[src/rtl/ser_cml_multilane_if.sv]
// rtl/ser_cml_multilane_if.sv - lane data/config and tap-output bundle for ser_cml_multilane
//
// Signals (serializer view, slave modport):
//   SER_EN_LANE   in   NUM_LANES             per-lane enable
//   SER_SEL_OUT   in   2*NUM_LANES           per-lane source select, lane k = [2k+1:2k]
//   SER_EN_TAP    in   2                     post-1 / post-2 tap enables
//   SER_INV_TAP   in   2                     post-1 / post-2 tap inverts
//   SER_WORD      in   NUM_LANES*WORD_WIDTH  parallel words, lane k = [k*WORD_WIDTH +: WORD_WIDTH]
//   SER_WORD_LOAD out  1                     word load strobe
//   SER_WORD_CLK  out  1                     divided word clock
//   TAP1/2/3      out  NUM_LANES             main / post-1 / post-2 taps
// The master modport is the word source / configuration side.
interface ser_cml_multilane_if #(
  parameter int NUM_LANES  = 4,
  parameter int WORD_WIDTH = 20
);
  logic [NUM_LANES-1:0]            SER_EN_LANE;
  logic [2*NUM_LANES-1:0]          SER_SEL_OUT;
  logic [1:0]                      SER_EN_TAP;
  logic [1:0]                      SER_INV_TAP;
  logic [NUM_LANES*WORD_WIDTH-1:0] SER_WORD;
  logic                            SER_WORD_LOAD;
  logic                            SER_WORD_CLK;
  logic [NUM_LANES-1:0]            TAP1;
  logic [NUM_LANES-1:0]            TAP2;
  logic [NUM_LANES-1:0]            TAP3;

  modport master (
    output SER_EN_LANE, SER_SEL_OUT, SER_EN_TAP, SER_INV_TAP, SER_WORD,
    input  SER_WORD_LOAD, SER_WORD_CLK, TAP1, TAP2, TAP3
  );

  modport slave (
    input  SER_EN_LANE, SER_SEL_OUT, SER_EN_TAP, SER_INV_TAP, SER_WORD,
    output SER_WORD_LOAD, SER_WORD_CLK, TAP1, TAP2, TAP3
  );
endinterface

[src/rtl/ser_cml_multilane.sv]
// rtl/ser_cml_multilane.sv - multilane PISO serializer with source select and 3-tap FFE outputs
//
// Ports:
//   SER_TX_CLK  in  serial bit clock, all logic on its rising edge
//   SER_RST     in  synchronous active-high reset
//   bus         ser_cml_multilane_if.slave (lane enables, selects, tap config,
//               parallel words in; word load strobe, word clock, TAP1/2/3 out)
// Optional feature: define SER_PRBS_EN to build a per-lane PRBS7 source for
// select 2'b10; without it select 2'b10 carries the serial data.
module ser_cml_multilane #(
  parameter int NUM_LANES  = 4,
  parameter int WORD_WIDTH = 20,
  parameter int CNT_W      = 5
) (
  input  logic SER_TX_CLK,
  input  logic SER_RST,
  ser_cml_multilane_if.slave bus
);

  localparam logic [CNT_W-1:0] CNT_LAST = CNT_W'(WORD_WIDTH - 1);
  localparam logic [CNT_W-1:0] CNT_HALF = CNT_W'(WORD_WIDTH / 2);

  logic [CNT_W-1:0]      cnt;
  logic [CNT_W-1:0]      cnt_nxt;
  logic                  load;
  logic                  word_clk_q;

  logic [WORD_WIDTH-1:0] shreg [NUM_LANES];
  logic [NUM_LANES-1:0]  clk_pat;
  logic [NUM_LANES-1:0]  src;
  logic [NUM_LANES-1:0]  b0;
  logic [NUM_LANES-1:0]  b1;
  logic [NUM_LANES-1:0]  b2;

  // Shared word counter: every lane's word boundary is tied to it.
  assign load = (cnt == CNT_LAST);

  always_comb begin
    cnt_nxt = cnt + 1'b1;
    if (load) begin
      cnt_nxt = '0;
    end
  end

  always_ff @(posedge SER_TX_CLK) begin
    if (SER_RST) begin
      cnt        <= '0;
      word_clk_q <= 1'b0;
    end else begin
      cnt        <= cnt_nxt;
      // Registered from the next count so the clock is glitch-free and
      // rises half a word after the load edge.
      word_clk_q <= (cnt_nxt >= CNT_HALF);
    end
  end

  assign bus.SER_WORD_LOAD = load;
  assign bus.SER_WORD_CLK  = word_clk_q;

`ifdef SER_PRBS_EN
  // PRBS7, x^7 + x^6 + 1, MSB is the output bit.
  logic [6:0] prbs [NUM_LANES];

  always_ff @(posedge SER_TX_CLK) begin
    if (SER_RST) begin
      for (int k = 0; k < NUM_LANES; k++) begin
        prbs[k] <= 7'h7F;
      end
    end else begin
      for (int k = 0; k < NUM_LANES; k++) begin
        if (bus.SER_EN_LANE[k]) begin
          prbs[k] <= {prbs[k][5:0], prbs[k][6] ^ prbs[k][5]};
        end
      end
    end
  end
`endif

  // Per-lane source select.
  always_comb begin
    src = '0;
    for (int k = 0; k < NUM_LANES; k++) begin
      case (bus.SER_SEL_OUT[2*k +: 2])
        2'b00:   src[k] = shreg[k][0];
        2'b01:   src[k] = clk_pat[k];
`ifdef SER_PRBS_EN
        2'b10:   src[k] = prbs[k][6];
`else
        2'b10:   src[k] = shreg[k][0];
`endif
        default: src[k] = 1'b0;
      endcase
    end
  end

  always_ff @(posedge SER_TX_CLK) begin
    if (SER_RST) begin
      for (int k = 0; k < NUM_LANES; k++) begin
        shreg[k] <= '0;
      end
      clk_pat <= '0;
      b0      <= '0;
      b1      <= '0;
      b2      <= '0;
    end else begin
      for (int k = 0; k < NUM_LANES; k++) begin
        if (!bus.SER_EN_LANE[k]) begin
          shreg[k] <= '0;
        end else if (load) begin
          shreg[k] <= bus.SER_WORD[k*WORD_WIDTH +: WORD_WIDTH];
        end else begin
          // LSB first: shift right, zero-fill so a re-enabled lane stays quiet
          // until the next word boundary.
          shreg[k] <= {1'b0, shreg[k][WORD_WIDTH-1:1]};
        end
      end
      clk_pat <= ~clk_pat;
      b0      <= src & bus.SER_EN_LANE;
      b1      <= b0;
      b2      <= b1;
    end
  end

  // Tap gating is combinational: enable/invert are quasi-static config.
  assign bus.TAP1 = b0;
  assign bus.TAP2 = bus.SER_EN_TAP[0] ? (b1 ^ {NUM_LANES{bus.SER_INV_TAP[0]}}) : '0;
  assign bus.TAP3 = bus.SER_EN_TAP[1] ? (b2 ^ {NUM_LANES{bus.SER_INV_TAP[1]}}) : '0;

endmodule

[src/flat_wrapper.sv]
// flat-port wrapper written by rule: the top's interface ports become plain ports
module ser_cml_multilane_flat 
#(
  parameter int NUM_LANES  = 4,
  parameter int WORD_WIDTH = 20,
  parameter int CNT_W      = 5
)
  (SER_TX_CLK, SER_RST, bus_SER_EN_LANE, bus_SER_SEL_OUT, bus_SER_EN_TAP, bus_SER_INV_TAP, bus_SER_WORD, bus_SER_WORD_LOAD, bus_SER_WORD_CLK, bus_TAP1, bus_TAP2, bus_TAP3);
  ser_cml_multilane_if #(.NUM_LANES(NUM_LANES), .WORD_WIDTH(WORD_WIDTH)) bus_i ();
  input  logic SER_TX_CLK;
  input  logic SER_RST;
  input wire logic [$bits(bus_i.SER_EN_LANE)-1:0] bus_SER_EN_LANE;
  input wire logic [$bits(bus_i.SER_SEL_OUT)-1:0] bus_SER_SEL_OUT;
  input wire logic [$bits(bus_i.SER_EN_TAP)-1:0] bus_SER_EN_TAP;
  input wire logic [$bits(bus_i.SER_INV_TAP)-1:0] bus_SER_INV_TAP;
  input wire logic [$bits(bus_i.SER_WORD)-1:0] bus_SER_WORD;
  output wire logic [$bits(bus_i.SER_WORD_LOAD)-1:0] bus_SER_WORD_LOAD;
  output wire logic [$bits(bus_i.SER_WORD_CLK)-1:0] bus_SER_WORD_CLK;
  output wire logic [$bits(bus_i.TAP1)-1:0] bus_TAP1;
  output wire logic [$bits(bus_i.TAP2)-1:0] bus_TAP2;
  output wire logic [$bits(bus_i.TAP3)-1:0] bus_TAP3;
  assign bus_i.SER_EN_LANE = bus_SER_EN_LANE;
  assign bus_i.SER_SEL_OUT = bus_SER_SEL_OUT;
  assign bus_i.SER_EN_TAP = bus_SER_EN_TAP;
  assign bus_i.SER_INV_TAP = bus_SER_INV_TAP;
  assign bus_i.SER_WORD = bus_SER_WORD;
  assign bus_SER_WORD_LOAD = bus_i.SER_WORD_LOAD;
  assign bus_SER_WORD_CLK = bus_i.SER_WORD_CLK;
  assign bus_TAP1 = bus_i.TAP1;
  assign bus_TAP2 = bus_i.TAP2;
  assign bus_TAP3 = bus_i.TAP3;
  ser_cml_multilane #(.NUM_LANES(NUM_LANES), .WORD_WIDTH(WORD_WIDTH), .CNT_W(CNT_W)) u_core (.SER_TX_CLK(SER_TX_CLK), .SER_RST(SER_RST), .bus(bus_i));
endmodule
[config.mk]
export PLATFORM = asap7
export DESIGN_NAME = ser_cml_multilane_flat
export DESIGN_NICKNAME = d
export VERILOG_FILES = /design/src/rtl/ser_cml_multilane_if.sv /design/src/rtl/ser_cml_multilane.sv /design/src/flat_wrapper.sv
export SDC_FILE = /design/constraint.sdc
export NUM_CORES = 1
export LEC_CHECK = 0
export BUFFER_PORTS_ARGS = -buffer_cell BUFx2_ASAP7_75t_R
export CAP_MARGIN = 15
export CORE_MARGIN = 1.5
export CORE_UTILIZATION = 45
export CORNER = WC
export DETAILED_ROUTE_END_ITERATION = 10
export GPL_ROUTABILITY_DRIVEN = 0
export PLACE_DENSITY = 0.69
export SETUP_SLACK_MARGIN = 50.0
export SYNTH_ARGS = -nofsm -noshare
export SYNTH_HDL_FRONTEND = slang
export SYNTH_SLANG_ARGS = --single-unit
[constraint.sdc]
# times in ps, capacitances in fF
create_clock -name SER_TX_CLK -period 680 [get_ports SER_TX_CLK]
set_clock_uncertainty 15 [all_clocks]
set_input_delay 68 -clock SER_TX_CLK [delete_from_list [all_inputs] [get_ports SER_TX_CLK]]
set_output_delay 68 -clock SER_TX_CLK [all_outputs]
set_load 5 [all_outputs]
==> impl_summary.md, run 1 <==
Status
The flow ran to the end, and the final reports show no timing, DRC or antenna violations.

Worst setup path
The data required time of the worst path is 597 ps. Traced cell by cell, the critical path runs through INVx2 > OR5x1 > INVx8 > BUFx2. For the worst setup path, the data arrival time is 494 ps. The worst setup path is launched from a register.

The cell family with the largest share of critical-path delay is buffers and inverters. The type of the setup path with the least slack is register to primary output. The slowest stage of the critical path belongs to the cell DFFHQNx1_ASAP7_75t_R. The critical path runs through a total of 4 cells. The worst reg-to-reg path cell count is 5. Together, buffers and inverters on the worst path number 3. The capturing element type of the critical path is a primary output.

For this run, the slowest stage of the critical path takes 117 ps. Along the worst path, the maximum fanout reaches 63.

Clock tree
The number of buffers inserted during clock tree synthesis is 9. Clock-pin slew was measured on the worst setup and hold paths at 43 ps. After clock tree synthesis, the flow added hold-fix buffers numbering 41. The number of setup buffers added after CTS is 0. Counting along the longest clock path gives a buffer depth of 2. TritonCTS built the clock tree.

The latest clock arrival within the worst-skew pair is 96 ps. CTS placed an instance of BUFx4_ASAP7_75t_R at the clock tree root. After clock tree synthesis, the repair step resized 0 gates. The H-tree depth reported by CTS is 3. The TritonCTS sink count is 102.

STA
Setup violations remaining at the end of the flow were counted as 0. After layout, the minimum clock period comes to 577 ps. Timing would allow up to 1.73 GHz. The number of hold violations in the final report is 0. At the pin with the least slew margin, the transition time is 219 ps.

Summed over all failing endpoints, the final setup total negative slack is 0 ps. Setup repair after global routing left no endpoint under its margin. The number of slew-limit violations in the final report came to 0.

The share of the clock period used by the worst path is ~85%. Measured against its own limit, the worst slew margin works out to 31.4%.

Final layout
The library cell used most frequently in the layout, excluding fill and tap cells, is BUFx2_ASAP7_75t_R. The final core utilization is 56.0%. At the end of the flow, the number of nets in the layout was just over 700. Compared with the post-synthesis result, the final layout area differs by 21.8%. In the layout the commonest cells are BUFx2_ASAP7_75t_R, DFFHQNx1_ASAP7_75t_R, NOR2x1_ASAP7_75t_R. The ratio of cells with drive above 1 in the final layout is 53.3%. The antenna cell count is 0. The count of non-filler cells in the finished layout is 703.

Die
In this run the standard cell core region covers 137 µm². The initial core utilization is 45.9%. The cell row count is 43. In this run the vertical extent of the chip is 14.8 µm. The top-level port count is 112. Measured along the x axis, the die boundary spans 14.8 µm. The die covers 220 µm².

Drt
The routed wire length is 1.14 mm. Detailed routing placed a total of between 100 and 150 µm of wire on M4. The highest layer touched by signal routing is M5. The total M3 wirelength after detailed routing is 494 µm.

The detailed-route DRC error count is 0. The detailed router put a total of 461 µm of wire on M2. The average detailed-routed wire length per instance is 1.62 µm.

The detailed router's first-iteration violation count is between 70 and 80. The final route contains 4245 vias. The number of detailed-route iterations in the first pass is 4. The number of nets still failing antenna checks after routing is 0. The average via count per standard cell is approximately 6.0.

Run
Across the run, the number of max-cap violations was 0.

Logic synthesis
The average instance in the mapped netlist occupies around 0.14 µm². In the synthesized netlist, the number of instances is 450. The post-synthesis share of cell area spent on and, or, nand and nor gates is roughly a quarter.

The area of the mapped netlist is about 63 µm². Synthesis inferred 102 register bits. For this run, the number of Yosys warnings is 1.

After synthesis, the largest family of logic cells by area is simple AND/OR/NAND/NOR gates. The synthesized netlist net count is 548. The parity-gate share of the synthesized area counting xor and xnor cells is 2.54%.

Of the synthesized area, sequential elements account for a little under half. The compound-cell area share of the yosys netlist is 14.1%. The number of unique standard cell types used by synthesis is 24. The synthesized netlist devotes 0% of its cell area to adder and majority cells.

GRT
The maximum number of pins on one net before global-route repair is 64. For this run the aggregate overflow at the end of global routing stands at 0. The first global-routing pass estimated 1.80 mm of wire.

Global routing consumed, over all layers together, 6.17% of the routing resources. The number of global-route vias before repair is ~4000.

Worst hold path
The classification of the worst-slack hold path is input pin to register. The hold path depth is 4.

Power and ir drop
For this design the ratio of total power to cell area is 3280 nW/µm². The static power due to leakage is 976 nW. The maximum vdd drop is between 1 and 1.5 mV.

Placement
In this run the tool buffered the top-level ports with 111 buffer cells. The number of placed cells counting well taps is 601. Once detailed placement completed, the half-perimeter wirelength came to 792 µm.
[through the flow]
step / power, mW / worst slack (ps) / hold WS (ps) / cell area (µm²)
3_5_place_dp: 0.166 / 192 / 66.0 / 68.5
4_1_cts: 0.250 / 109 / 0.0645 / 73.5
6_report: 0.252 / 103 / 7.47 / 76.8
2_1_floorplan: 0.157 / 281 / 55.9 / 63.1
5_1_grt: 0.258 / 84.3 / 0.713 / 76.8
3_3_place_gp: 0.166 / 204 / 65.1 / 68.5
[path summary, 6_finish.rpt]
kind | slack [ps] | startpoint | end
min reg2reg | 65 | u_core.bus.TAP1[1] | u_core.b1[1]
max reg2reg | 183 | u_core.cnt[2] | u_core.shreg[3][12]
min | 7 | bus_SER_SEL_OUT[5] | u_core.bus.TAP1[2]
max | 103 | u_core.cnt[2] | bus_SER_WORD_LOAD
[per-layer routing]
metal	GRT usage, %	up-vias
M1	-	1794
M2	13.8	2179
M3	10.5	208
M4	2.58	64
M5	3.69	0
M6	0	0
M7	0	-
[synth_stat cells]
library cell          number  share of area (%)
AND2x2_ASAP7_75t_R        19                2.6
AND3x1_ASAP7_75t_R        62                8.6
AND4x1_ASAP7_75t_R         2               0.32
AO21x1_ASAP7_75t_R         5               0.69
AO21x2_ASAP7_75t_R        55                8.9
AOI21x1_ASAP7_75t_R        2               0.37
BUFx12f_ASAP7_75t_R        6                2.5
BUFx2_ASAP7_75t_R         16                1.8
BUFx3_ASAP7_75t_R         23                3.2
BUFx4f_ASAP7_75t_R         2               0.37
BUFx6f_ASAP7_75t_R         4               0.92
DFFHQNx1_ASAP7_75t_R     102                 47
INVx1_ASAP7_75t_R         12               0.83
INVx2_ASAP7_75t_R          1              0.092
INVx8_ASAP7_75t_R          1               0.23
NAND2x1_ASAP7_75t_R       24                3.3
NOR2x1_ASAP7_75t_R        72                 10
OA211x2_ASAP7_75t_R       19                3.5
OA21x2_ASAP7_75t_R         4               0.65
OR2x2_ASAP7_75t_R          2               0.28
OR3x1_ASAP7_75t_R          5               0.69
OR5x1_ASAP7_75t_R          2               0.37
XNOR2x2_ASAP7_75t_R        9                2.3
XOR2x2_ASAP7_75t_R         1               0.25
[report_power, final]
part,internal (mW),leakage (nW),switching (mW)
clock network,0.0417,35.7,0.0431
logic,0.0147,682,0.0107
registers,0.140,258,0.000924
total,0.196,976,0.0547
[cell families after synthesis]
| logic type | after synthesis |
|---|---|
| simple gates | 188 |
| flops | 102 |
| buf+inv | 65 |
| xor+xnor | 10 |
| compound gates | 85 |
[flip-flops by register name, summed over array words and instances, names as in the netlist]
signal / flops
u_core.b1: 4
u_core.clk_pat: 4
u_core.b2: 4
u_core.cnt: 5
u_core.shreg: 80
u_core.bus.SER_WORD_CLK: 1
u_core.bus.TAP1: 4
[area by class of cell]
cell class | count | area, µm²
fill | 673 | 60.5
sequential | 102 | 29.7
multi-input combinational | 283 | 27.0
timing repair buffer | 203 | 14.8
tap | 86 | 2.51
clock buffer | 14 | 1.91
inverter | 14 | 0.729
clock inverter | 1 | 0.0729
[worst register-to-register path, stage delays in order, from the launching register on]
cell and delay (ps):
DFFHQNx1_ASAP7_75t_R 117, INVx2_ASAP7_75t_R 28, OR5x1_ASAP7_75t_R 110, BUFx3_ASAP7_75t_R 109, NAND2x1_ASAP7_75t_R 52, OA211x2_ASAP7_75t_R 45
No activity file was read; power rests on OpenSTA's default activity.
==> run 2, diff against run 1 <==
Settings changed: ABC_AREA set to 1.
Clock period 680 ps to 580 ps, I/O delays scaled along.
==> impl_summary.md, run 2 <==
Worst setup path
The cell repeated most along the worst path is NOR2x2_ASAP7_75t_R. The capture point of the worst reg-to-reg path is u_core.shreg[0][7]. The cell family with the largest share of critical-path delay is simple AND/OR/NAND/NOR gates.

The maximum net fanout on the critical path came to 12 (-81%). The slowest stage of the critical path belongs to the cell DFFHQNx1_ASAP7_75t_R. The depth of the critical timing path with buffers and inverters included is 4 (unchanged).

The worst setup path is launched from a register. STA classifies the critical path endpoint as a primary output. The slack of the worst reg-to-reg path is 156 ps (-27 ps).

The data arrival at the endpoint of the critical path is 424 ps (-70 ps). The peak per-stage delay on the critical path is 108 ps (-9 ps). The signal on the critical path passes through NOR2x2 > NAND2x2 > NOR2x2 > BUFx2. The worst setup path is of the register to primary output kind. In this run the critical register-to-register path is launched from u_core.cnt[0]. The data required time of the worst path came to 507 ps (-90 ps).

The number of buffer and inverter instances along the worst setup path is 1 (-2). The worst reg-to-reg path cell count is 5 (unchanged).

Worst hold path
The worst hold path belongs to the class input pin to register. The hold path depth is 3 (-1). In this run the most critical hold path is launched from bus_SER_EN_LANE[0].

The worst hold path terminates at u_core.shreg[0][19].

Run
The max-capacitance violation count was 0 (unchanged).

Die
The area of the core is 137 µm² (unchanged). The die area was 220 µm² (about the same). The floorplan die height is 14.8 µm (about the same). The die width is 14.8 µm (about the same). The cell row count came to 43 (unchanged). The top-level port count was 112 (unchanged).

The initial core utilization is 46.0% (about the same).

Final layout
The top cell types in the final layout, fill and taps aside, are BUFx2_ASAP7_75t_R, INVx1_ASAP7_75t_R, DFFHQNx1_ASAP7_75t_R. The largest registers in the layout are u_core.shreg: 80 flops, u_core.cnt: 5 flops. The ratio of cells with drive above 1 in the final layout is 41.3% (-12 points). The number of flip-flops in the largest register is 80 (unchanged).

The antenna cell count was 0 (unchanged). The register name with the most flops is u_core.shreg. Compared with the post-synthesis result, the final layout area differs by 36.1%. The final core utilization is 62.6% (+6.6 points). The number of fillers in the final layout is 724 (+7.6%). The net count of the finished layout is 884 (+24%). The most common library cell in the layout ignoring fill and taps is BUFx2_ASAP7_75t_R.

Logic synthesis
The parity-gate share of the synthesized area counting xor and xnor cells is 0.508% (-2.0 points). The most frequently used flop master after synthesis is DFFHQNx1_ASAP7_75t_R. The synthesized netlist net count was 611 (+11%).

The post-synthesis share of cell area spent on and, or, nand and nor gates is 16.7% (-9.5 points). The number of unique standard cell types used by synthesis is 24 (unchanged). The cell count after synthesis is 513 (+14%). Ranked by total cell area, the synthesized netlist is headed by DFFHQNx1_ASAP7_75t_R, OAI21x1_ASAP7_75t_R, INVx1_ASAP7_75t_R, NAND2x1_ASAP7_75t_R, AOI21x1_ASAP7_75t_R.

The per-instance average area after synthesis is 0.123 µm² (-12%). The area of the mapped netlist was 63.1 µm² (about the same). The area share of fa/ha/maj cells after synthesis is 0% (unchanged).

The share of Yosys cell area claimed by the top area cell type is 47.1% (about the same). The flip-flop and latch count after synthesis is 102 (unchanged). The compound-cell area share of the yosys netlist is 20.0% (+5.9 points).

The total number of yosys warnings is 1 (unchanged). The library cell with the highest instance count after synthesis is INVx1_ASAP7_75t_R. The combinational family with the most area after synthesis is compound AO/OA/AOI/OAI gates. The post-synthesis sequential area ratio is 47.1% (about the same). The share of flip-flops with an asynchronous set or reset is 0% (unchanged). The largest total area in the synthesized netlist belongs to DFFHQNx1_ASAP7_75t_R. Counting instances in the post-synthesis netlist gives the leading cell types as INVx1_ASAP7_75t_R, DFFHQNx1_ASAP7_75t_R, OAI21x1_ASAP7_75t_R.

Drt
The average via count per standard cell is 5.24 (-13%). The number of detailed-route iterations in the first pass is 4 (unchanged). The number of nets still failing antenna checks after routing came to 0 (unchanged). The count of vias placed by the detailed router is 4593 (+8.2%).

The average detailed-routed wire length per instance is 1.36 µm (-16%). The detailed router's first-iteration violation count is 96 (+23%). The detailed-route DRC error count was 0 (unchanged). The routed wire length is 1.19 mm (+4.4%).

Clock tree
The number of buffers inserted during clock tree synthesis is 9 (unchanged). The latest clock arrival within the worst-skew pair came to 97 ps (about the same). The largest buffer count on any clock path is 2 (unchanged). The number of buffers added for setup after CTS is 0 (unchanged).

The number of cells upsized or downsized after cts is 0 (unchanged). The TritonCTS sink count is 102 (unchanged). The CTS root buffer is BUFx4_ASAP7_75t_R. TritonCTS built the clock tree. The H-tree depth reported by CTS was 3 (unchanged). The clock transition at the registers of the reported paths is 43 ps (about the same). The number of buffers inserted for hold repair after clock tree synthesis is 142 (+250%).

GRT
The overflow left after global routing is 0 (unchanged). The global-route wire length before repair is 1.96 mm (+8.5%). The maximum number of pins on one net before global-route repair is 20 (-69%). The number of global-route vias before repair was 4518 (+13%). The overall global routing resource usage is 6.71% (+0.54 points).

STA
The worst hold margin is 8.61 ps (+1.14 ps). The maximum clock rate is roughly 2.0 GHz. The final count of negative-setup-slack endpoints is 0 (unchanged). The worst path needs 497 ps of the cycle, external delays included. The number of hold violations in the final report came to 0 (unchanged). Setup repair after global routing left no endpoint under its margin. The tightest slew margin relative to the limit came to 48.1% (+17 points).

The number of slew-limit violations in the final report was 0 (unchanged). The share of the clock period used by the worst path is a little under nine tenths. The summed negative setup slack over all endpoints is 0 ps (unchanged). The transition at the pin with the smallest max-transition slack came to 166 ps (-53.2 ps).

Placement
The post-detailed-placement half-perimeter wirelength is 821 µm (+3.7%). The number of buffers added on ports is 111 (unchanged).

Power and ir drop
The static power due to leakage is 1070 nW (+9.9%). The total power was 318 µW (+26%). The maximum vdd drop is 1.65 mV (+16%).

The total power per unit cell area is 3700 nW/µm² (+13%).

Status
The flow ran to the end, and the final reports show no timing, DRC or antenna violations.
run 2: cell types whose count changed after synthesis, sizes merged, moves of 2 or more:
cell   change
XNOR2      -8
AOI21      +8
OR5        -2
OR3        -5
OA211     -15
BUF       -31
AO21      -59
AND2       -9
INV      +153
NOR2      -60
NAND2     +59
OAI21     +90
AND3      -58
run 2: area by class of cell:
type	count	area [µm²]	share of cell area [%]
clock buffers	14	2.10	2.44
clock inverters	2	0.190	0.221
inverters	167	7.30	8.50
multi-input cells	224	23.5	27.4
flip-flops and latches	102	29.7	34.6
well taps	86	2.51	2.92
repair buffers	282	20.6	23.9
run 2: logic make-up (layout without fill, tap and decap cells):
group | count (synthesis) | after routing
buf+inv | 187 | 465
simple gates | 113 | 113
flops | 102 | 102
compound gates | 109 | 109
xor+xnor | 2 | 2
run 2: where the power goes:
group / internal, mW / total, mW / switching (mW)
logic: 0.0229 / 0.0422 / 0.0185
clock network: 0.0567 / 0.110 / 0.0532
registers: 0.164 / 0.165 / 0.00124
total: 0.244 / 0.318 / 0.0729
run 2: stage by stage:
step           instance area, µm²  std cells  setup WS [ps]
2_1_floorplan                63.1        513            205
3_3_place_gp                 71.2        690            128
3_5_place_dp                 71.2        690            124
4_1_cts                      83.8        848           76.7
5_1_grt                      85.9        877           54.6
6_report                     85.9        877           83.0
run 2: worst max path at each step:
stage | start | end | slack [ps]
4_1_cts | u_core.cnt[0] | bus_SER_WORD_LOAD | 77
3_3_place_gp | SER_RST | u_core.shreg[1][11] | 128
6_report | u_core.cnt[0] | bus_SER_WORD_LOAD | 83
3_5_place_dp | SER_RST | u_core.shreg[1][14] | 124
2_1_floorplan | u_core.cnt[3] | u_core.shreg[0][10] | 205
5_1_grt | u_core.cnt[0] | bus_SER_WORD_LOAD | 55
run 2: routing by layer:
metal  routed length (µm)  vias up  global-route usage (%)  part of all wire, %
M7                      0        -                       0                    0
M6                      0        0                       0                    0
M5                     73        0                    3.62                  6.1
M4                     95       68                    2.39                  8.0
M3                    538      198                    12.2                   45
M2                    484     2305                    14.9                   41
M1                      -     2022                       -                    -
run 2: tightest hold or removal path, cell delays in order:
cell,delay (ps)
BUFx2_ASAP7_75t_R,24
AND2x2_ASAP7_75t_R,36
AND3x1_ASAP7_75t_R,27
==> run 3, diff against run 2 <==
--- a/config.mk
+++ b/config.mk
@@ -10,9 +10,9 @@
 export CAP_MARGIN = 15
 export CORE_MARGIN = 1.5
-export CORE_UTILIZATION = 45
+export CORE_UTILIZATION = 55
 export CORNER = WC
 export DETAILED_ROUTE_END_ITERATION = 10
 export GPL_ROUTABILITY_DRIVEN = 0
-export PLACE_DENSITY = 0.69
+export PLACE_DENSITY = 0.82
 export SETUP_SLACK_MARGIN = 50.0
 export SYNTH_ARGS = -nofsm -noshare
==> constraint.sdc (replaced) <==
# times in ps, capacitances in fF
create_clock -name SER_TX_CLK -period 580 [get_ports SER_TX_CLK]
set_clock_uncertainty 15 [all_clocks]
set_input_delay 174 -clock SER_TX_CLK [delete_from_list [all_inputs] [get_ports SER_TX_CLK]]
set_output_delay 174 -clock SER_TX_CLK [all_outputs]
set_load 5 [all_outputs]
==> impl_summary.md, run 3 (synthesized netlist as in run 2, its figures left out) <==
Final layout
The ratio of cells with drive above 1 in the final layout is 26.5% (-15 points). The register area is 29.7 µm² (unchanged). In the layout the commonest cells are INVx1_ASAP7_75t_R, BUFx2_ASAP7_75t_R, DFFHQNx1_ASAP7_75t_R. The net count of the finished layout came to 721 (-18%). The number of flip-flops in the largest register is 80 (unchanged). The most common library cell in the layout ignoring fill and taps is INVx1_ASAP7_75t_R. The antenna cell count is 0 (unchanged). The largest registers in the layout are u_core.shreg: 80 flops, u_core.cnt: 5 flops. The area occupied by multi-input gates is 23.5 µm² (unchanged). The register name with the most flops is u_core.shreg. The number of fillers in the final layout came to 631 (-13%). The final core utilization is 64.9% (+2.4 points). The area growth from synthesis to layout is 15.8%.

Clock tree
The H-tree depth reported by CTS is 3 (unchanged). The clock tree from TritonCTS is done. The largest buffer count on any clock path is 2 (unchanged). The CTS root buffer is BUFx4_ASAP7_75t_R. The number of buffers inserted during clock tree synthesis came to 9 (unchanged). The latest clock arrival within the worst-skew pair came to 94 ps (-3 ps). The clock transition at the registers of the reported paths is 36 ps (-7 ps). The TritonCTS sink count was 102 (unchanged).

STA
The maximum clock rate was 1.95 GHz (-3.2%). The final count of negative-setup-slack endpoints is 0 (unchanged). The number of slew-limit violations in the final report is 0 (unchanged).

The clock period minus final worst setup slack came to 514 ps (+16.5 ps). The transition at the pin with the smallest max-transition slack came to 162 ps (-3.88 ps). Setup repair after global routing left no endpoint under its margin. The share of the clock period used by the worst path came to 88.5% (+2.8 points). The number of hold violations in the final report is 0 (unchanged). The worst hold margin is 65.7 ps (+57.1 ps). The summed negative setup slack over all endpoints was 0 ps (unchanged).

The tightest slew margin relative to the limit is 49.3% (+1.2 points).

GRT
The overflow left after global routing is 0 (unchanged). The global-route wire length before repair is 1.69 mm (-13%). The overall global routing resource usage is 6.73% (+0.025 points). The number of global-route vias before repair is 3904 (-14%). The maximum number of pins on one net before global-route repair is 20 (unchanged).

Power and ir drop
The static power due to leakage is 905 nW (-16%). The maximum vdd drop is 1.84 mV (+12%). The total power per unit cell area is 3790 nW/µm² (+2.6%).

Drt
The detailed router's first-iteration violation count is 66 (-31%). The routed wire length is 984 µm (-17%). The average detailed-routed wire length per instance was 1.40 µm (+2.8%). The detailed-route DRC error count is 0 (unchanged). The number of detailed-route iterations in the first pass is 4 (unchanged). The count of vias placed by the detailed router is 3777 (-18%). The average via count per standard cell is 5.36 (+2.3%).

The number of nets still failing antenna checks after routing is 0 (unchanged).

Status
The flow ran to the end, and the final reports show no timing, DRC or antenna violations.

Worst setup path
The maximum net fanout on the critical path is 8 (-4). The data arrival at the endpoint of the critical path is 325 ps (-99 ps). The worst setup path is launched from an input pin. The capturing element type of the critical path is a primary output. The data required time of the worst path was 391 ps (-116 ps). The type of the setup path with the least slack is input pin to primary output.

Run
The max-capacitance violation count was 0 (unchanged).

Die
The die width is 13.7 µm (-7.6%). The top-level port count is 112 (unchanged). The area of the core is 113 µm² (-18%). The die area is 188 µm² (-15%). The initial core utilization is 56.1% (+10 points). The cell row count came to 39 (-9.3%).

The floorplan die height came to 13.7 µm (-7.6%).

Placement
The post-detailed-placement half-perimeter wirelength is 782 µm (-4.7%). The number of buffers added on ports is 111 (unchanged).

Worst hold path
The classification of the worst-slack hold path is register to register.
## run 3: cell types whose count changed in the layout (fill, tap and decap cells not counted)
cell                before  now
BUFx10_ASAP7_75t_R       0    1
BUFx2_ASAP7_75t_R      283  122
BUFx24_ASAP7_75t_R       2    0
INVx1_ASAP7_75t_R      167  164
INVx2_ASAP7_75t_R        0    3
INVx3_ASAP7_75t_R        1    0
INVx6_ASAP7_75t_R        1    0
## run 3: final cells by class
class | instances | area share (%)
Sequential cell | 102 | 40.7
Multi-Input combinational cell | 224 | 32.1
Clock buffer | 15 | 2.15
Tap cell | 78 | 3.11
Inverter | 167 | 10.0
Timing Repair Buffer | 119 | 11.9
## run 3: per-stage QoR
step,std cells,cell area [µm²],total power [mW],setup WS [ps]
floorplan,513,63.1,0.190,87.7
CTS,703,73.0,0.280,58.5
finish,705,73.1,0.277,66.5
detailed placement,684,71.1,0.200,32.1
global route,705,73.1,0.286,53.3
global placement,684,71.1,0.199,38.2
## run 3: metal layers
| metal | up-vias | wire (µm) | track usage (%) |
|---|---|---|---|
| M1 | 1695 | - | - |
| M2 | 1845 | 380 | 14.0 |
| M3 | 161 | 412 | 11.5 |
| M4 | 76 | 84 | 2.68 |
| M5 | 0 | 106 | 5.27 |
| M6 | 0 | 0 | 0 |
| M7 | - | 0 | 0 |
## run 3: critical path: stages
cell and delay [ps]:
BUFx2_ASAP7_75t_R 26, INVx2_ASAP7_75t_R 33, OAI21x1_ASAP7_75t_R 25, AOI21x1_ASAP7_75t_R 21, BUFx2_ASAP7_75t_R 45
## run 3: repair_timing
action,4_1_cts,5_1_grt
hold buffers,0,0
gates resized for setup,2,1
setup endpoints to repair,9,1
setup buffers,4,2
pin swaps,1,1
endpoints found under the hold margin,0,0
## run 3: power by group
group	switching [mW]	internal (mW)	total (mW)
Sequential	0.00116	0.164	0.166
Clock	0.0480	0.0363	0.0844
Combinational	0.0147	0.0122	0.0275
## run 3: worst paths after layout
kind	from	to	slack, ps	depth (start not counted)
setup / recovery	bus_SER_INV_TAP[0]	bus_TAP2[2]	66	5
hold / removal	u_core.bus.TAP1[0]	u_core.b1[0]	66	1
setup reg to reg	u_core.cnt[3]	u_core.shreg[0][2]	160	6
hold reg to reg	u_core.bus.TAP1[0]	u_core.b1[0]	66	1
